This run uses the IHP SG13G2 PDK with a modified .lib file. The gates' delay, capacitance and power values were changed, so the results differ from those of the original IHP SG13G2. The other PDK files (.lef, .gds, wire RC) are unchanged.

===== config.mk =====
export PLATFORM = ihp-sg13g2
export DESIGN_NAME = keypad_scanner
export DESIGN_NICKNAME = d
export VERILOG_FILES = /design/src/rtl/keypad_scanner.sv
export SDC_FILE = /design/constraint.sdc
export NUM_CORES = 1
export LEC_CHECK = 0
export BUFFER_PORTS_ARGS = -buffer_cell sg13g2_buf_2
export CORE_MARGIN = 30
export CORE_UTILIZATION = 58
export DETAILED_ROUTE_END_ITERATION = 6
export LIB_FILES = /design/modified/sg13g2_stdcell_typ_1p20V_25C.lib
export PLACE_DENSITY = 0.82
export SYNTH_ARGS = -nofsm -noshare
export SYNTH_HDL_FRONTEND = slang
export SYNTH_SLANG_ARGS = --single-unit

===== constraint.sdc =====
create_clock -name clk_i -period 2.05 [get_ports clk_i]
set_clock_uncertainty 0.05 [all_clocks]
set_input_delay 0.3075 -clock clk_i [delete_from_list [all_inputs] [get_ports clk_i]]
set_output_delay 0.3075 -clock clk_i [all_outputs]
set_load 0.03 [all_outputs]

===== src/rtl/keypad_scanner.sv =====
// Row/column keypad scanner: one-hot-low row drive, 2-flop column synchronizer, press/release debounce.
// Define KEYPAD_AUTOREPEAT_EN to add auto-repeat pulses while a key is held.
package calc_pkg;
  typedef struct packed {
    logic clear, mem_recall, mem_clear, mem_sub, mem_add, op_percent, op_sqrt;
    logic op_div, op_mul, op_sub, op_add, op_eq, dot;
    logic num_9, num_8, num_7, num_6, num_5, num_4, num_3, num_2, num_1, num_0;
  } buttons_t;
endpackage

module keypad_scanner #(
  parameter int unsigned NumRows        = 5,
  parameter int unsigned NumCols        = 5,
  parameter int unsigned SettleCycles   = 3,
  parameter int unsigned DebounceCycles = 8,
  parameter int unsigned RepeatDelay    = 500,
  parameter int unsigned RepeatPeriod   = 100
) (
  input  logic                                 clk_i,
  input  logic                                 rst_ni,
  input  logic [NumCols-1:0]                   cols_ni,
  output logic [NumRows-1:0]                   rows_no,
  output calc_pkg::buttons_t                   buttons_o,
  output logic                                 key_valid_o,
  output logic [$clog2(NumRows*NumCols)-1:0]   key_code_o
);

  localparam int unsigned RowW      = $clog2(NumRows);
  localparam int unsigned ColW      = $clog2(NumCols);
  localparam int unsigned CntW      = ColW + 1;
  localparam int unsigned KeyW      = $clog2(NumRows*NumCols);
  localparam int unsigned SetW      = $clog2(SettleCycles);
  localparam int unsigned DebW      = $clog2(DebounceCycles);
  localparam int unsigned NumFields = $bits(calc_pkg::buttons_t);

  typedef enum logic [1:0] {SCAN, DEBOUNCE, HELD} state_e;

  state_e             state_q, state_d;
  logic [RowW-1:0]    row_q, row_d, row_next;
  logic [SetW-1:0]    settle_q, settle_d;
  logic [ColW-1:0]    col_q, col_d, act_col;
  logic [DebW-1:0]    cnt_q, cnt_d;
  logic [NumCols-1:0] sync1_q, sync2_q, act, cand_mask;
  logic [CntW-1:0]    n_act;
  calc_pkg::buttons_t buttons_q, buttons_d;
  logic               valid_q, valid_d;
  logic [KeyW-1:0]    code_q, code_d;
  logic [31:0]        code_full;
  logic [NumFields-1:0] field_onehot;

  assign rows_no     = ~(NumRows'(1) << row_q);
  assign buttons_o   = buttons_q;
  assign key_valid_o = valid_q;
  assign key_code_o  = code_q;

  assign act       = ~sync2_q;
  assign cand_mask = NumCols'(1) << col_q;
  assign row_next  = (row_q == RowW'(NumRows-1)) ? '0 : row_q + RowW'(1);
  assign code_full = 32'(row_q) * NumCols + 32'(col_q);
  assign field_onehot = (code_full < NumFields) ? (NumFields'(1) << code_full) : '0;

  always_comb begin
    n_act   = '0;
    act_col = '0;
    for (int unsigned i = 0; i < NumCols; i++) begin
      if (act[i]) begin
        n_act   = n_act + CntW'(1);
        act_col = ColW'(i);
      end
    end
  end

`ifdef KEYPAD_AUTOREPEAT_EN
  localparam int unsigned RepMax = (RepeatDelay > RepeatPeriod) ? RepeatDelay : RepeatPeriod;
  localparam int unsigned RepW   = $clog2(RepMax + 1);
  logic [RepW-1:0] rep_q, rep_d, rep_last;
  logic            rep_first_q, rep_first_d;

  assign rep_last = rep_first_q ? RepW'(RepeatDelay - 1) : RepW'(RepeatPeriod - 1);

  always_ff @(posedge clk_i) begin
    if (!rst_ni) begin
      rep_q       <= '0;
      rep_first_q <= 1'b1;
    end else begin
      rep_q       <= rep_d;
      rep_first_q <= rep_first_d;
    end
  end
`else
  logic unused_repeat_cfg;
  assign unused_repeat_cfg = ^{32'(RepeatDelay), 32'(RepeatPeriod)};
`endif

  always_comb begin
    state_d   = state_q;
    row_d     = row_q;
    settle_d  = settle_q;
    col_d     = col_q;
    cnt_d     = cnt_q;
    buttons_d = buttons_q;
    valid_d   = 1'b0;
    code_d    = code_q;
`ifdef KEYPAD_AUTOREPEAT_EN
    rep_d       = rep_q;
    rep_first_d = rep_first_q;
`endif
    unique case (state_q)
      SCAN: begin
        if (settle_q == SetW'(SettleCycles - 1)) begin
          settle_d = '0;
          if (n_act == CntW'(1)) begin
            col_d   = act_col;
            cnt_d   = DebW'(1);
            state_d = DEBOUNCE;
          end else begin
            row_d = row_next;
          end
        end else begin
          settle_d = settle_q + SetW'(1);
        end
      end
      DEBOUNCE: begin
        if (act != cand_mask) begin
          state_d  = SCAN;
          row_d    = row_next;
          settle_d = '0;
        end else if (cnt_q == DebW'(DebounceCycles - 1)) begin
          state_d   = HELD;
          cnt_d     = '0;
          valid_d   = 1'b1;
          code_d    = code_full[KeyW-1:0];
          buttons_d = field_onehot;
`ifdef KEYPAD_AUTOREPEAT_EN
          rep_d       = '0;
          rep_first_d = 1'b1;
`endif
        end else begin
          cnt_d = cnt_q + DebW'(1);
        end
      end
      HELD: begin
        // Only the held column matters; a completed release wins over a repeat in the same cycle.
        cnt_d = act[col_q] ? '0 : cnt_q + DebW'(1);
        if (!act[col_q] && cnt_q == DebW'(DebounceCycles - 1)) begin
          state_d   = SCAN;
          row_d     = row_next;
          settle_d  = '0;
          cnt_d     = '0;
          buttons_d = '0;
        end
`ifdef KEYPAD_AUTOREPEAT_EN
        else if (rep_q == rep_last) begin
          valid_d     = 1'b1;
          rep_d       = '0;
          rep_first_d = 1'b0;
        end else begin
          rep_d = rep_q + RepW'(1);
        end
`endif
      end
      default: state_d = SCAN;
    endcase
  end

  always_ff @(posedge clk_i) begin
    if (!rst_ni) begin
      state_q   <= SCAN;
      row_q     <= '0;
      settle_q  <= '0;
      col_q     <= '0;
      cnt_q     <= '0;
      sync1_q   <= '1;
      sync2_q   <= '1;
      buttons_q <= '0;
      valid_q   <= 1'b0;
      code_q    <= '0;
    end else begin
      state_q   <= state_d;
      row_q     <= row_d;
      settle_q  <= settle_d;
      col_q     <= col_d;
      cnt_q     <= cnt_d;
      sync1_q   <= cols_ni;
      sync2_q   <= sync1_q;
      buttons_q <= buttons_d;
      valid_q   <= valid_d;
      code_q    <= code_d;
    end
  end

endmodule


===== ihp-sg13g2_excerpts/config.mk =====
# Excerpt of ihp-sg13g2/config.mk
# A value set with ?= is a default, which the design's own settings replace.
export DONT_USE_CELLS += \
sg13g2_lgcp_1 \
sg13g2_sighold \
sg13g2_slgcp_1 \
sg13g2_dfrbp_2
export IO_PLACER_V ?= Metal2
export IO_PLACER_H ?= Metal3
export MIN_ROUTING_LAYER    ?= Metal2
export MAX_ROUTING_LAYER    ?= Metal5

===== ihp-sg13g2_excerpts/tech.lef =====
# Excerpt of ihp-sg13g2/lef/sg13g2_tech.lef
LAYER Metal2
  TYPE ROUTING ;
  DIRECTION VERTICAL ;
  PITCH 0.48 ;
  WIDTH 0.20 ;
END Metal2
LAYER Metal3
  TYPE ROUTING ;
  DIRECTION HORIZONTAL ;
  PITCH 0.42 ;
  WIDTH 0.20 ;
END Metal3
LAYER Metal4
  TYPE ROUTING ;
  DIRECTION VERTICAL ;
  PITCH 0.48 ;
  WIDTH 0.20 ;
END Metal4
LAYER Metal5
  TYPE ROUTING ;
  DIRECTION HORIZONTAL ;
  PITCH 0.42 ;
  WIDTH 0.20 ;
END Metal5
# Excerpt of ihp-sg13g2/lef/sg13g2_stdcell.lef
SITE CoreSite
  CLASS CORE ;
  SIZE 0.48 BY 3.78 ;
END CoreSite

===== ihp-sg13g2_excerpts/setRC.tcl =====
# Excerpt of ihp-sg13g2/setRC.tcl
# Resistance in kohm and capacitance in pF, per um of wire. Final timing uses extracted values instead.
set_layer_rc -layer Metal2 -resistance 2.53519E-03 -capacitance 1.69121E-04
set_layer_rc -layer Metal3 -resistance 1.54329E-03 -capacitance 1.82832E-04
set_layer_rc -layer Metal4 -resistance 6.31424E-04 -capacitance 1.66454E-04
set_layer_rc -layer Metal5 -resistance 6.84051E-04 -capacitance 8.57431E-05
set_wire_rc -signal -resistance 2.07259E-03 -capacitance 1.73072E-04
set_wire_rc -clock -resistance 2.48603E-03 -capacitance 1.44812E-04

===== ihp-sg13g2_excerpts/modified/cells.lib =====
/* modified .lib (not the original values) */
/* An excerpt, not the whole library; the values are the modified ones that the flow read. Cells:
   for some kinds of gate, the type with the most instances after synthesis of run 1. Some cells of
   the worst setup path after synthesis of run 1 are included. Some of that path's arcs have their
   delay table, with only the index points near the path's slews and loads. Of an arc's conditions,
   only those that set its delay on the path are kept. The other tables are samples, cut to their
   first index points. Other cells, attributes and tables are omitted. */
/* /design/modified/sg13g2_stdcell_typ_1p20V_25C.lib (modified) */
library (sg13g2_stdcell_typ_1p20V_25C) {
  delay_model : table_lookup;
  capacitive_load_unit (1,pf);
  leakage_power_unit : "1pW";
  time_unit : "1ns";
  voltage_unit : "1V";
  nom_voltage : 1.2;
  power_lut_template (POWER_7x7ds1) {
    variable_1 : input_transition_time;
    variable_2 : total_output_net_capacitance;
  }
  lu_table_template (TIMING_DELAY_7x7ds1) {
    variable_1 : input_net_transition;
    variable_2 : total_output_net_capacitance;
  }
  power_lut_template (passive_POWER_7x1ds1) {
    variable_1 : input_transition_time;
  }
  cell (sg13g2_a21o_1) {
    area : 12.7008;
    cell_leakage_power : 60.1525;
    pin (X) {
      direction : "output";
      function : "((A1*A2)+B1)";
      timing () {
        related_pin : "A2";
        timing_sense : positive_unate;
        timing_type : combinational;
        when : "!B1";
        cell_fall (TIMING_DELAY_7x7ds1) {
          index_1 ("0.0186, 0.0966");
          index_2 ("0.001, 0.0234");
          values ( \
            "0.0925088, 0.15183", \
            "0.12126, 0.181187" \
          );
        }
      }
      internal_power () {
        related_pin : "B1";
        rise_power (POWER_7x7ds1) {
          index_1 ("0.0186, 0.0966");
          index_2 ("0.001, 0.0234");
          values ( \
            "0.00442166, 0.00471607", \
            "0.00416978, 0.00441964" \
          );
        }
      }
    }
    pin (A1) {
      direction : "input";
      capacitance : 0.00377744;
      rise_capacitance : 0.00376687;
      fall_capacitance : 0.00378801;
    }
    pin (A2) {
      direction : "input";
      capacitance : 0.0039022;
      rise_capacitance : 0.00396343;
      fall_capacitance : 0.00384096;
    }
    pin (B1) {
      direction : "input";
      capacitance : 0.00365797;
      rise_capacitance : 0.00374738;
      fall_capacitance : 0.00356856;
    }
  }
  cell (sg13g2_and2_1) {
    area : 9.072;
    cell_leakage_power : 110.088;
    pin (X) {
      direction : "output";
      function : "(A*B)";
      timing () {
        related_pin : "B";
        timing_sense : positive_unate;
        timing_type : combinational;
        cell_rise (TIMING_DELAY_7x7ds1) {
          index_1 ("0.174, 0.3294, 0.6408");
          index_2 ("0.001, 0.0234");
          values ( \
            "0.13146, 0.207248", \
            "0.163992, 0.242481", \
            "0.208538, 0.295305" \
          );
        }
      }
    }
    pin (A) {
      direction : "input";
      capacitance : 0.00355958;
      rise_capacitance : 0.00356212;
      fall_capacitance : 0.00355704;
    }
    pin (B) {
      direction : "input";
      capacitance : 0.00355057;
      rise_capacitance : 0.0036253;
      fall_capacitance : 0.00347584;
    }
  }
  cell (sg13g2_buf_1) {
    area : 7.2576;
    cell_leakage_power : 63.9839;
    pin (X) {
      direction : "output";
      function : "A";
    }
    pin (A) {
      direction : "input";
      capacitance : 0.00285187;
      rise_capacitance : 0.00288884;
      fall_capacitance : 0.0028149;
    }
  }
  cell (sg13g2_buf_2) {
    area : 9.072;
    pin (X) {
      direction : "output";
      function : "A";
      timing () {
        related_pin : "A";
        timing_sense : positive_unate;
        timing_type : combinational;
        cell_rise (TIMING_DELAY_7x7ds1) {
          index_1 ("0.0186, 0.0966");
          index_2 ("0.001, 0.0468");
          values ( \
            "0.0437333, 0.0984376", \
            "0.0729366, 0.128484" \
          );
        }
        cell_fall (TIMING_DELAY_7x7ds1) {
          index_1 ("0.0966, 0.174");
          index_2 ("0.001, 0.0468");
          values ( \
            "0.0759164, 0.124916", \
            "0.094522, 0.145007" \
          );
        }
      }
    }
    pin (A) {
      direction : "input";
      capacitance : 0.00330027;
      rise_capacitance : 0.00335538;
      fall_capacitance : 0.00324516;
    }
  }
  cell (sg13g2_dfrbpq_1) {
    area : 48.9888;
    cell_leakage_power : 214.417;
    pin (Q) {
      direction : "output";
      function : "IQ";
      timing () {
        related_pin : "CLK";
        timing_sense : non_unate;
        timing_type : rising_edge;
        cell_rise (TIMING_DELAY_7x7ds1) {
          index_1 ("0.0186, 0.0966");
          index_2 ("0.001, 0.0234, 0.039");
          values ( \
            "0.184448, 0.261436, 0.312549", \
            "0.228782, 0.306448, 0.357698" \
          );
        }
      }
    }
    pin (CLK) {
      direction : "input";
      capacitance : 0.00418222;
      rise_capacitance : 0.00448372;
      fall_capacitance : 0.00383046;
      internal_power () {
        rise_power (passive_POWER_7x1ds1) {
          index_1 ("0.0186, 0.0966, 0.174");
          values ( \
            "0.0082851, 0.00799537, 0.00801517" \
          );
        }
      }
    }
    pin (D) {
      direction : "input";
      capacitance : 0.00214363;
      rise_capacitance : 0.00212839;
      fall_capacitance : 0.00215888;
    }
    pin (RESET_B) {
      direction : "input";
      capacitance : 0.00768086;
      rise_capacitance : 0.00769585;
      fall_capacitance : 0.00766835;
    }
    ff (IQ,IQN) {
      clear : "RESET_B'";
      clocked_on : "CLK";
      next_state : "D";
    }
  }
  cell (sg13g2_inv_1) {
    area : 5.4432;
    cell_leakage_power : 26.4613;
    pin (Y) {
      direction : "output";
      function : "!(A)";
      timing () {
        related_pin : "A";
        timing_sense : negative_unate;
        timing_type : combinational;
        cell_rise (TIMING_DELAY_7x7ds1) {
          index_1 ("0.0186, 0.0966");
          index_2 ("0.001, 0.0234");
          values ( \
            "0.0257059, 0.106121", \
            "0.0497917, 0.159224" \
          );
        }
      }
    }
    pin (A) {
      direction : "input";
      capacitance : 0.00318287;
      rise_capacitance : 0.00324031;
      fall_capacitance : 0.00312544;
    }
  }
  cell (sg13g2_mux2_1) {
    area : 18.144;
    cell_leakage_power : 115.779;
    pin (X) {
      direction : "output";
      function : "(!S*A0)+(S*A1)";
      timing () {
        related_pin : "A0";
        timing_sense : positive_unate;
        timing_type : combinational;
        cell_rise (TIMING_DELAY_7x7ds1) {
          index_1 ("0.0186, 0.0966");
          index_2 ("0.001, 0.0234");
          values ( \
            "0.0940926, 0.1782", \
            "0.136389, 0.220893" \
          );
        }
      }
    }
    pin (A0) {
      direction : "input";
      capacitance : 0.00347569;
      rise_capacitance : 0.00352876;
      fall_capacitance : 0.0034226;
    }
    pin (A1) {
      direction : "input";
      capacitance : 0.00360576;
      rise_capacitance : 0.00365862;
      fall_capacitance : 0.0035529;
    }
    pin (S) {
      direction : "input";
      capacitance : 0.00631289;
      rise_capacitance : 0.00637074;
      fall_capacitance : 0.00625504;
    }
  }
  cell (sg13g2_nand2b_1) {
    area : 9.072;
    cell_leakage_power : 90.0326;
    pin (Y) {
      direction : "output";
      function : "!(!A_N*B)";
      timing () {
        related_pin : "A_N";
        timing_sense : positive_unate;
        timing_type : combinational;
        cell_rise (TIMING_DELAY_7x7ds1) {
          index_1 ("0.0186, 0.0966");
          index_2 ("0.001, 0.0234");
          values ( \
            "0.0432346, 0.0975773", \
            "0.0709161, 0.125733" \
          );
        }
      }
    }
    pin (A_N) {
      direction : "input";
      capacitance : 0.00304936;
      rise_capacitance : 0.00309006;
      fall_capacitance : 0.00300867;
    }
    pin (B) {
      direction : "input";
      capacitance : 0.0041145;
      rise_capacitance : 0.00427545;
      fall_capacitance : 0.00395357;
    }
  }
  cell (sg13g2_nor2b_1) {
    area : 9.072;
    pin (Y) {
      direction : "output";
      function : "!(A+!B_N)";
      timing () {
        related_pin : "B_N";
        timing_sense : positive_unate;
        timing_type : combinational;
        cell_rise (TIMING_DELAY_7x7ds1) {
          index_1 ("0.0186, 0.0966, 0.174");
          index_2 ("0.001, 0.0234");
          values ( \
            "0.0898633, 0.253999", \
            "0.131786, 0.296231", \
            "0.158736, 0.323408" \
          );
        }
      }
    }
    pin (A) {
      direction : "input";
      capacitance : 0.00353741;
      rise_capacitance : 0.00362683;
      fall_capacitance : 0.00344799;
    }
    pin (B_N) {
      direction : "input";
      capacitance : 0.00274178;
      rise_capacitance : 0.00277832;
      fall_capacitance : 0.00270525;
    }
  }
  cell (sg13g2_nor4_1) {
    area : 10.8864;
    cell_leakage_power : 61.8523;
    pin (Y) {
      direction : "output";
      function : "!(A+B+C+D)";
      internal_power () {
        related_pin : "D";
        rise_power (POWER_7x7ds1) {
          index_1 ("0.0186, 0.0966");
          index_2 ("0.001, 0.0234");
          values ( \
            "0.00209048, 0.00226851", \
            "0.00199244, 0.00213437" \
          );
        }
      }
    }
    pin (A) {
      direction : "input";
      capacitance : 0.00361397;
      rise_capacitance : 0.0035724;
      fall_capacitance : 0.00365552;
    }
    pin (B) {
      direction : "input";
      capacitance : 0.00363363;
      rise_capacitance : 0.00362258;
      fall_capacitance : 0.00364467;
    }
    pin (C) {
      direction : "input";
      capacitance : 0.00359652;
      rise_capacitance : 0.00361327;
      fall_capacitance : 0.00357976;
    }
    pin (D) {
      direction : "input";
      capacitance : 0.00342743;
      rise_capacitance : 0.0035386;
      fall_capacitance : 0.00331628;
    }
  }
  cell (sg13g2_nor4_2) {
    area : 21.7728;
    pin (Y) {
      direction : "output";
      function : "!(A+B+C+D)";
      timing () {
        related_pin : "B";
        timing_sense : negative_unate;
        timing_type : combinational;
        cell_rise (TIMING_DELAY_7x7ds1) {
          index_1 ("0.0966, 0.174, 0.3294");
          index_2 ("0.001, 0.0468, 0.078");
          values ( \
            "0.164715, 0.509885, 0.740989", \
            "0.185355, 0.536428, 0.76802", \
            "0.213794, 0.586759, 0.819597" \
          );
        }
      }
    }
    pin (A) {
      direction : "input";
      capacitance : 0.00696824;
      rise_capacitance : 0.00688774;
      fall_capacitance : 0.00704873;
    }
    pin (B) {
      direction : "input";
      capacitance : 0.00691776;
      rise_capacitance : 0.00689677;
      fall_capacitance : 0.00693874;
    }
    pin (C) {
      direction : "input";
      capacitance : 0.00686319;
      rise_capacitance : 0.00689718;
      fall_capacitance : 0.0068292;
    }
    pin (D) {
      direction : "input";
      capacitance : 0.0066961;
      rise_capacitance : 0.0069196;
      fall_capacitance : 0.0064726;
    }
  }
  cell (sg13g2_o21ai_1) {
    area : 9.072;
    cell_leakage_power : 68.3856;
    pin (Y) {
      direction : "output";
      function : "!((A1+A2)*B1)";
      timing () {
        related_pin : "A1";
        timing_sense : negative_unate;
        timing_type : combinational;
        cell_rise (TIMING_DELAY_7x7ds1) {
          index_1 ("0.0186, 0.0966");
          index_2 ("0.001, 0.0234");
          values ( \
            "0.0494627, 0.165484", \
            "0.0705577, 0.189464" \
          );
        }
      }
    }
    pin (A1) {
      direction : "input";
      capacitance : 0.00461902;
      rise_capacitance : 0.00474593;
      fall_capacitance : 0.00449212;
    }
    pin (A2) {
      direction : "input";
      capacitance : 0.00457662;
      rise_capacitance : 0.00483273;
      fall_capacitance : 0.00432051;
    }
    pin (B1) {
      direction : "input";
      capacitance : 0.00439719;
      rise_capacitance : 0.00452048;
      fall_capacitance : 0.00427391;
    }
  }
  cell (sg13g2_or4_1) {
    area : 14.5152;
    cell_leakage_power : 88.1174;
    pin (X) {
      direction : "output";
      function : "(A+B+C+D)";
      timing () {
        related_pin : "A";
        timing_sense : positive_unate;
        timing_type : combinational;
        cell_rise (TIMING_DELAY_7x7ds1) {
          index_1 ("0.0186, 0.0966");
          index_2 ("0.001, 0.0234");
          values ( \
            "0.0709275, 0.144051", \
            "0.116162, 0.189124" \
          );
        }
      }
    }
    pin (A) {
      direction : "input";
      capacitance : 0.00256197;
      rise_capacitance : 0.00257501;
      fall_capacitance : 0.00254893;
    }
    pin (B) {
      direction : "input";
      capacitance : 0.00247218;
      rise_capacitance : 0.00250693;
      fall_capacitance : 0.00243744;
    }
    pin (C) {
      direction : "input";
      capacitance : 0.00243975;
      rise_capacitance : 0.00249022;
      fall_capacitance : 0.00238929;
    }
    pin (D) {
      direction : "input";
      capacitance : 0.00235847;
      rise_capacitance : 0.0024617;
      fall_capacitance : 0.00225523;
    }
  }
  cell (sg13g2_tiehi) {
    area : 7.2576;
    cell_leakage_power : 36.001;
    pin (L_HI) {
      direction : "output";
      function : "1";
    }
  }
  cell (sg13g2_xnor2_1) {
    area : 14.5152;
    cell_leakage_power : 75.9591;
    pin (Y) {
      direction : "output";
      function : "!(A^B)";
      timing () {
        related_pin : "A";
        timing_sense : non_unate;
        timing_type : combinational;
        cell_rise (TIMING_DELAY_7x7ds1) {
          index_1 ("0.0186, 0.0966");
          index_2 ("0.001, 0.0234");
          values ( \
            "0.0647314, 0.221834", \
            "0.097506, 0.260114" \
          );
        }
      }
    }
    pin (A) {
      direction : "input";
      capacitance : 0.00579044;
      rise_capacitance : 0.00582463;
      fall_capacitance : 0.00575626;
    }
    pin (B) {
      direction : "input";
      capacitance : 0.00524096;
      rise_capacitance : 0.0052629;
      fall_capacitance : 0.00521902;
    }
  }
}

(results with the modified .lib)
After elaboration in Yosys (flattened, before gate mapping)
Index checks and enable logic that the tools add are counted.

operators by class
  $add $sub $neg = 8
  multipliers = 1
  magnitude comparators = 2
  eq/ne operators = 15
  shift-type cells = 3
  muxes and demuxes = 39
  bitwise operators = 5
  reductions and logical operators = 13

operators by type and width
  kind                                                  count
  2-to-1 mux 23 bit                                     4
  case mux 23 bit (2 select lines)                      1
  2-to-1 mux 3 bit                                      14
  << shifter 1 x 7 -> 23 bit (first input constant)     1
  case mux 3 bit (3 select lines)                       2
  adder 4 x 1 -> 4 bit (second input constant)          4
  2-to-1 mux 4 bit                                      4
  2-to-1 mux 2 bit                                      7
  != test 2 bit (second input constant)                 7
  case mux 2 bit (3 select lines)                       2
  AND reduction 4 bit                                   3
  NOT 5 bit                                             2
  << shifter 1 x 3 -> 5 bit (first input constant)      2
  AND reduction 3 bit                                   3
  adder 6 x 3 -> 7 bit                                  1
  < comparator 7 x 5 -> 1 bit (second input constant)   1
  adder 3 x 1 -> 3 bit (second input constant)          2
  equality test 3 bit (second input constant)           2
  multiplier 3 x 3 -> 6 bit (second input constant)     1
  != test 5 bit                                         1
  AND reduction 5 bit                                   1
  equality test 2 bit (second input constant)           2
  equality test 4 x 1 -> 1 bit (second input constant)  1
  < comparator 3 x 4 -> 1 bit (second input constant)   1
  12 further kinds                                      17

storage, ports and cells
  register bits after elaboration = 52
  input bits = 7
  word-level logic and storage cells = 118

Logic depth before layout (Yosys ltp)
Gate-level depths: netlist of run 1.

  depth after elaboration = 14
  depth in mapped cells = 11
  mapped depth without buffers = 6

Least setup slack after synthesis of run 1
OpenSTA, ideal clock, no wires.

  path kind = register to register
  start point = reg sync2_q[4]
  end point = reg buttons_q (netlist bit buttons_o[12])
  library setup time = 141 ps
  arrival time = 1550 ps
  required time = 1859 ps
  slack = 309 ps
  stages on the path, launching flop included = 11
  period minus slack after synthesis = 1741 ps
  cell sequence = dfrbpq_1 -> buf_16 -> nor2b_1 -> a221oi_1 -> nor4_2 -> and2_1 -> buf_2 -> a221oi_1 -> buf_2 -> buf_4 -> a21o_1

on the way
  longest elaborated chain between the ends = 7
  elaborated cells between the ends (all ways) = 9
  those cells by class = eq/ne: 3; mux: 2; bitwise: 1; reduce/logical: 3

ends and longest elaborated chain
  element                                 line  text
  start, declared                         43    logic [NumCols-1:0] sync1_q, sync2_q, act, cand_mask;
  start signal, assigned                  185   sync2_q <= sync1_q;
  NOT 5 bit *                             56    assign act = ~sync2_q;
  binary-select mux 1 bit (select 3 bit)  145   if (!act[col_q] && cnt_q == DebW'(DebounceCycles - 1)) begin
  2-to-1 mux 1 bit (implied by the code)  145
  logical NOT 1 bit                       145
  logical AND 1 bit                       145
  != test 2 bit (no line)                 -
  AND reduction 4 bit (no line) *         -
  end signal, assigned                    186   buttons_q <= buttons_d;
  end, declared                           45    calc_pkg::buttons_t buttons_q, buttons_d;

Mark *: on every way between the ends. The rest lies on a longest branch, timed or not. The select of a mux whose other input is x is not followed.
A chain may end at the register's enable or synchronous reset.

Worst setup path after layout of run 1
  start point = reg col_q[0]
  end point = reg buttons_q (netlist bit buttons_o[22])

on the way
  longest elaborated chain between the ends = 6
  elaborated cells between the ends (all ways) = 16
  those cells by class = add/sub: 1; order compare: 1; eq/ne: 3; shift: 2; mux: 6; reduce/logical: 3

ends and longest elaborated chain
  element                                                                                line      text
  start, declared                                                                        41        logic [ColW-1:0] col_q, col_d, act_col;
  start signal, assigned                                                                 182       col_q <= col_d;
  adder 6 x 3 -> 7 bit / binary-select mux 1 bit (select 3 bit) (equally long branches)  59, 145
  < comparator 7 x 5 -> 1 bit (tied with other cells)                                    60        assign field_onehot = (code_full < NumFields) ? (NumFields'(1) << code_full) : '0;
  2-to-1 mux 23 bit / logical NOT 1 bit (equally long branches)                          60, 145
  2-to-1 mux 23 bit / logical AND 1 bit (equally long branches)                          128, 145
  2-to-1 mux 23 bit / != test 2 bit (equally long branches)                              -
  case mux 23 bit (2 select lines) / AND reduction 4 bit (equally long branches)         -

Several ways; a longest one is shown, not always the timed one. The select of a mux whose other input is x is not followed.

Cells and area after synthesis of run 1, for the excerpt's cell types
cells by type
  cell              count  total area (um^2)
  dfrbpq_1          52     2547.4
  a21o_1            26     330.2
  nand2b_1          21     190.5
  o21ai_1           21     190.5
  nor4_1            20     217.7
  nor2b_1           13     117.9
  and2_1            11     99.8
  buf_1             11     79.8
  inv_1             9      49.0
  mux2_1            7      127.0
  or4_1             5      72.6
  xnor2_1           5      72.6
  buf_2             4      36.3
  nor4_2            2      43.5
  tiehi             1      7.3
  other types (23)  118    1255.4
  total             326    5437.6

Slew, load and delay along the worst setup path after synthesis of run 1
OpenSTA, ideal clock, no wires.

start of the path
  path kind = register to register
  launch clock arrival = 0.0000 ns

arc by arc
  cell      timing arc  edge in and out  input transition (ns)  fanout  load capacitance (pF)  cell delay (ns)  output arrival (ns)
  dfrbpq_1  CLK -> Q    rise -> rise     0.0000                 1       0.0218                 0.2454           0.2454
  buf_16    A -> X      rise -> rise     0.1146                 10      0.0352                 0.0829           0.3282
  nor2b_1   B_N -> Y    rise -> rise     0.0212                 1       0.0040                 0.1136           0.4419
  a221oi_1  B1 -> Y     rise -> fall     0.0861                 1       0.0069                 0.0926           0.5344
  nor4_2    B -> Y      fall -> rise     0.0995                 7       0.0331                 0.4074           0.9418
  and2_1    B -> X      rise -> rise     0.4190                 1       0.0034                 0.1853           1.1271
  buf_2     A -> X      rise -> rise     0.0412                 7       0.0266                 0.0830           1.2101
  a221oi_1  B2 -> Y     rise -> fall     0.0510                 1       0.0032                 0.0664           1.2765
  buf_2     A -> X      fall -> fall     0.0972                 5       0.0205                 0.0969           1.3734
  buf_4     A -> X      fall -> fall     0.0357                 10      0.0384                 0.0754           1.4488
  a21o_1    A2 -> X     fall -> fall     0.0343                 1       0.0022                 0.1014           1.5502

at the end point
  arrival time = 1.5502 ns
  required time = 1.8591 ns
  slack = 0.3090 ns

(results with the modified .lib)
==> results of run 1 <==
flip-flops by register name, indices dropped and copies added (netlist names):
register	count
col_q	3
settle_q	2
state_q	2
sync1_q	5
cnt_q	3
buttons_o	23
sync2_q	5
key_valid_o	1
key_code_o	5
row_q	3
power groups by stage:
stage / sequential, W / combinational, W / clock [W]
final: 0.00103 / 0.000118 / 0.000476
after global routing: 0.00103 / 0.000130 / 0.000523
after CTS: 0.00103 / 0.000115 / 0.000489
after detailed placement: 0.00105 / 0.000115 / 0
after global placement: 0.00105 / 0.000111 / 0
after floorplan: 0.00104 / 0.0000961 / 0
final cells by class:
cell class	count	area (sq um)	area share [%]
clock buffers	13	189	2.98
multi-input cells	238	2490	39.3
tie cells	52	377	5.97
flip-flops and latches	52	2550	40.3
inverters	11	67.1	1.06
repair buffers	80	657	10.4
worst max-delay path, stage by stage, from the launching register on:
cell      delay [ns]
dfrbpq_1        0.31
buf_2           0.15
nand2b_1        0.11
a221oi_1        0.14
nor4_2          0.10
buf_1           0.13
and2_1          0.13
a221oi_1        0.15
buf_1           0.16
buf_1           0.17
a21o_1          0.14
per-stage QoR:
| stage | setup WS (ns) | instances | utilization [%] |
|---|---|---|---|
| floorplan | 0.309 | 377 | - |
| CTS | 0.184 | 446 | 69.4 |
| global placement | 0.272 | 433 | 67.3 |
| detailed placement | 0.215 | 433 | 67.3 |
| global route | 0.0399 | 446 | 69.4 |
| finish | 0.184 | 446 | 69.4 |
worst paths after layout:
| path | endpoint | slack, ns | cells after the start |
|---|---|---|---|
| setup / recovery | buttons_o[22] | 0.18 | 10 |
| hold / removal | sync1_q[4] | 0.21 | 2 |
| setup reg to reg | buttons_o[22] | 0.18 | 10 |
| hold reg to reg | sync2_q[4] | 0.25 | 1 |
synth_stat cells, drive strengths merged:
cell type	count	area [sq um]
o21ai	21	191
mux2	7	127
buf	24	327
a221oi	6	87.1
xor2	4	58.1
tiehi	1	7.26
nor2b	13	118
nand3	11	99.8
or2	3	29.0
and3	7	88.9
and2	11	99.8
nand2	20	149
nor2	20	145
nor4	22	261
xnor2	5	72.6
nand3b	1	12.7
a21o	26	330
or3	2	27.2
a21oi	8	72.6
nand2b	21	191
nand4	8	87.1
nor3	11	99.8
or4	6	88.9
inv	11	67.1
a22oi	5	54.2
dfrbpq	52	2550
cells by family after synthesis:
kind of cell,count (synthesis)
flops,52
compound gates,66
mux,7
xor+xnor,9
simple gates,156
other cells,1
buf+inv,35
metal layers:
| layer | GRT usage, % | vias up | part of all wire (%) |
|---|---|---|---|
| Metal5 | 0 | - | 0 |
| Metal4 | 0.168 | 0 | 3.2 |
| Metal3 | 9.29 | 56 | 45 |
| Metal1 | - | 1386 | - |
| Metal2 | 14.3 | 1196 | 52 |
==> reports/metrics.cfg, run 1 <==
[outcome]
status = completed

[drt]
wl_per_cell_um = 23.2
viasPerCell = 5.91
drt-pass1-iter-count = 4
drc = 0
drt-metal2-wl_mm = 5.37
vias = 2638
drt_wl_total_mm = 10.3
ant_nets = 0
wl_metal3_mm = 4.63
drt_iter0_markers = 177
route.metal4.wl_um = 329

[synth]
synthCells = 326
synth_compound_area_share_pct = 13.5
synthMuxAreaShare_pct = 2.34
avgSynthCellArea_sq_um = 16.7
synth_comb_area_leader = simple AND/OR/NAND/NOR gates
synth-xor-area-share_pct = 2.40
yosys.area_share.simple_pct = 27.5
ys_ff_latch = 52
synth_cell_types = 38
syn-cell-area_sq_mm = 0.00544
yosysWarnings = 1
yosysSeqAreaShare_pct = 46.8

[cts]
clockBufferDepth = 2
path_clk_slew_ns = 0.05
numCtsBuffers = 9
postCtsSetupBuffers = 0
clock_latency_ns = 0.19
ctsHoldBuffers = 0
tritoncts = built
htree_levels = 3
cts_resized = 0
clock_sinks = 52
clock-root-buffer = buf_4

[setup_path]
path_class = reg2reg
cp-start-kind = flop
end_kind = flop
timing.rr.start = col_q[0]
cp-startpoint = col_q[0]
crit_fanout = 8
crit_required_ns = 2.05
crit_arrival_ns = 1.87

[floorplan]
ios = 41
chipWidth_um = 157
start_util_pct = 59.6
nWellTaps = 0
coreArea_sq_mm = 0.00912
rows = 25
fp.dieH_um = 157
die_area_sq_mm = 0.0246

[sta]
finalSetupViolCount = 0
worst-slew-pin-transition_ns = 0.429
max_slew_margin_pct = 82.9
slew_violations = 0
setup_tns_ns = 0
min_period_ns = 1.87
rsz0062_at_grt = false
max_freq_mhz = 536
hold_viol_final = 0
fanout_violations = 0
whs_ns = 0.206
finalCritPeriodShare_pct = 91.0

[place]
dpl_cell_area_sq_mm = 0.00614
io_buffer_count = 40
hpwl_mm = 8.34
gp_congestion = 0.504

[finish]
fill_cells = 475
n_antenna_cell = 0
drive_above_1_share_pct = 14.3
final_nets = 451
finalInstanceArea_sq_mm = 0.00633
areaGrowthSynthToFinish_pct = 16.3
mostFrequentLayoutCells = 52 x dfrbpq_1, 52 x tiehi, 42 x buf_2, 38 x buf_1, 26 x a21o_1

[global_routing]
grt_pass1_wl_mm = 16.3
grt_overflow_total = 0
grt_pass1_vias = 2666
antenna_found_initial = 0
grt_max_degree = 9
track_usage_pct = 5.80

[power_and_ir_drop]
internal_power_w = 0.00124
leakage_nw = 117
power_w = 0.00163
p_comb_share_pct = 7.2
p_sw_w = 0.000382
pwr_density_cell_mw_per_mm2 = 257
pwr-share-seq_pct = 63.5
clockPowerShare_pct = 29.3
vdd_drop_max_uv = 2530
switching_share_pct = 23.5

[hold_path]
hold_class = in2reg
hold_start = cols_ni[4]

[flow_run]
maxCapViolations = 0

Note: power is estimated with default switching activity, not from simulation.
==> run 2, diff against run 1 <==
==> config.mk (replaced) <==
export PLATFORM = ihp-sg13g2
export DESIGN_NAME = keypad_scanner
export DESIGN_NICKNAME = d
export VERILOG_FILES = /design/src/rtl/keypad_scanner.sv
export SDC_FILE = /design/constraint.sdc
export NUM_CORES = 1
export LEC_CHECK = 0
export CORE_ASPECT_RATIO = 1.4
export CORE_MARGIN = 30
export CORE_UTILIZATION = 29
export DETAILED_ROUTE_END_ITERATION = 6
export DONT_BUFFER_PORTS = 1
export LIB_FILES = /design/modified/sg13g2_stdcell_typ_1p20V_25C.lib
export SYNTH_ARGS = -nofsm -noshare
export SYNTH_HDL_FRONTEND = slang
export SYNTH_SLANG_ARGS = --single-unit
(results with the modified .lib)
==> run 2 against run 1 <==
Compared with the run above: first-iteration DRC count shrank 22%; critical endpoint is now row_q[1]; highest routed layer is now Metal5; combinational power down 11%; worst setup slack worse by 0.042 ns; wire length increased by 3.3%; clock power increased by 35%; hold slack got worse by 0.0040 ns; global-route usage decreased by 2.0 points; count of clock-buffer cells in the layout is the same.
==> reports/metrics.cfg, run 2 (synthesis results as in run 1) <==
[place]
io_buffer_count = 0  ; -100%
dp.cells = 388  ; -10%
gp_congestion = 0.489  ; -2.9%
hpwl_mm = 8.65  ; +3.7%

[setup_path]
rrSetupSlack_ns = 0.14  ; -0.04 ns
cp-start-kind = flop
end_kind = flop
r2r-end = row_q[1]
path_class = reg2reg
timing.rr.start = col_q[1]
crit_arrival_ns = 1.86  ; about the same
crit_required_ns = 2.00  ; -0.05 ns
crit_fanout = 8  ; unchanged
reg2reg_depth = 7  ; -3

[floorplan]
ios = 41  ; unchanged
chipWidth_um = 176  ; +12%
rows = 42  ; +68%
die_area_sq_mm = 0.0390  ; +59%
coreArea_sq_mm = 0.0183  ; +100%
nWellTaps = 0  ; unchanged
fp.dieH_um = 222  ; +42%
start_util_pct = 29.7  ; -30 points

[drt]
drt_iter0_markers = 138  ; -22%
drt-metal2-wl_mm = 6.57  ; +22%
wl_metal3_mm = 3.70  ; -20%
drt-pass1-iter-count = 4  ; unchanged
viasPerCell = 6.29  ; +6.3%
route.metal4.wl_um = 388  ; +18%
wl_per_cell_um = 26.6  ; +15%
drt_wl_total_mm = 10.7  ; +3.3%
drc = 0  ; unchanged
ant_nets = 0  ; unchanged
vias = 2521  ; -4.4%

[cts]
ctsHoldBuffers = 0  ; unchanged
clock_latency_ns = 0.15  ; -0.04 ns
path_clk_slew_ns = 0.03  ; -0.02 ns
postCtsSetupBuffers = 0  ; unchanged
clock_sinks = 52  ; unchanged
tritoncts = built
clock-root-buffer = buf_8
cts_resized = 0  ; unchanged
clockBufferDepth = 2  ; unchanged
htree_levels = 3  ; unchanged
numCtsBuffers = 9  ; unchanged

[finish]
mostFrequentLayoutCells = 52 x dfrbpq_1, 52 x tiehi, 33 x buf_1, 26 x a21o_1
finalNonFillerCells = 401  ; -10%
final_core_util_pct = 32.9  ; -37 points
largest_register_ffs = 23  ; unchanged
areaGrowthSynthToFinish_pct = 10.5
final_nets = 406  ; -10%
n_antenna_cell = 0  ; unchanged
fill_cells = 1221  ; +160%
drive_above_1_share_pct = 5.99  ; -8.4 points

[power_and_ir_drop]
pwr_density_cell_mw_per_mm2 = 297  ; +16%
leakage_nw = 481  ; +310%
power_w = 0.00179  ; +9.7%
vdd_drop_max_uv = 3740  ; +48%

[flow_run]
maxCapViolations = 0  ; unchanged

[global_routing]
antenna_found_initial = 0  ; unchanged
grt_max_degree = 27  ; +18
grt_pass1_vias = 2400  ; -10%
track_usage_pct = 3.81  ; -2.0 points
grt_pass1_wl_mm = 16.5  ; +1.5%
grt_overflow_total = 0  ; unchanged

[sta]
setup_tns_ns = 0  ; unchanged
rsz0062_at_grt = false
max_slew_margin_pct = 83.7  ; +0.78 points
hold_viol_final = 0  ; unchanged
min_period_ns = 1.91  ; +0.0422 ns
finalCritPeriodShare_pct = 93.1  ; +2.1 points
slew_violations = 0  ; unchanged
worst-slew-pin-transition_ns = 0.410  ; -0.0196 ns
fanout_violations = 0  ; unchanged
finalSetupViolCount = 0  ; unchanged
max_freq_mhz = 524  ; -2.2%

[hold_path]
hold_depth = 1  ; -1
hold_class = in2reg
hold_start = rst_ni
holdPathEnd = sync2_q[0]

[outcome]
status = completed

-- run 2: changes by cell type in the layout (fill, tap and decap cells not counted) --
cell and delta:
buf_1 -5, buf_2 -40, buf_4 -9, buf_8 +9
-- run 2: worst max-delay path, cell delays in order (launching register included) --
cell,delay [ns]
dfrbpq_1,0.31
buf_1,0.17
mux2_1,0.23
or2_1,0.14
and3_1,0.12
a221oi_1,0.36
nor3_1,0.17
mux2_1,0.20
-- run 2: worst max-delay path by stage --
stage                from       endpoint  slack [ns]
5_1_grt          col_q[1]   buttons_o[6]        0.05
3_5_place_dp     col_q[1]       row_q[1]        0.19
3_3_place_gp     col_q[1]       row_q[1]        0.20
6_report         col_q[1]       row_q[1]        0.14
4_1_cts          col_q[1]       row_q[1]        0.17
2_1_floorplan  sync2_q[4]  buttons_o[12]        0.31
-- run 2: where the power goes --
part           switching (W)  internal [W]
clock               0.000320      0.000320
sequential        0.00000995       0.00103
combinational      0.0000796     0.0000249
total               0.000410       0.00138
-- run 2: area by class of cell --
type,count,area (sq um),area share [%]
sequential,52,2550,42.4
clock buffer,13,270,4.50
timing repair buffer,35,258,4.29
multi-input combinational,238,2490,41.4
inverter,11,67.1,1.12
tie,52,377,6.28
-- run 2: through the flow --
stage | hold WS [ns] | cell area, sq um | setup WS [ns]
CTS | 0.194 | 6010 | 0.165
finish | 0.202 | 6010 | 0.142
global placement | 0.238 | 5740 | 0.200
floorplan | 0.232 | 5810 | 0.309
detailed placement | 0.238 | 5740 | 0.186
global route | 0.193 | 6010 | 0.0486
-- run 2: layer usage --
| layer | GRT usage (%) | part of all wire (%) | vias to the layer above |
|---|---|---|---|
| Metal1 | - | - | 1300 |
| Metal5 | 0 | 0.038 | - |
| Metal2 | 11.4 | 62 | 1146 |
| Metal3 | 4.66 | 35 | 73 |
| Metal4 | 0 | 3.6 | 2 |
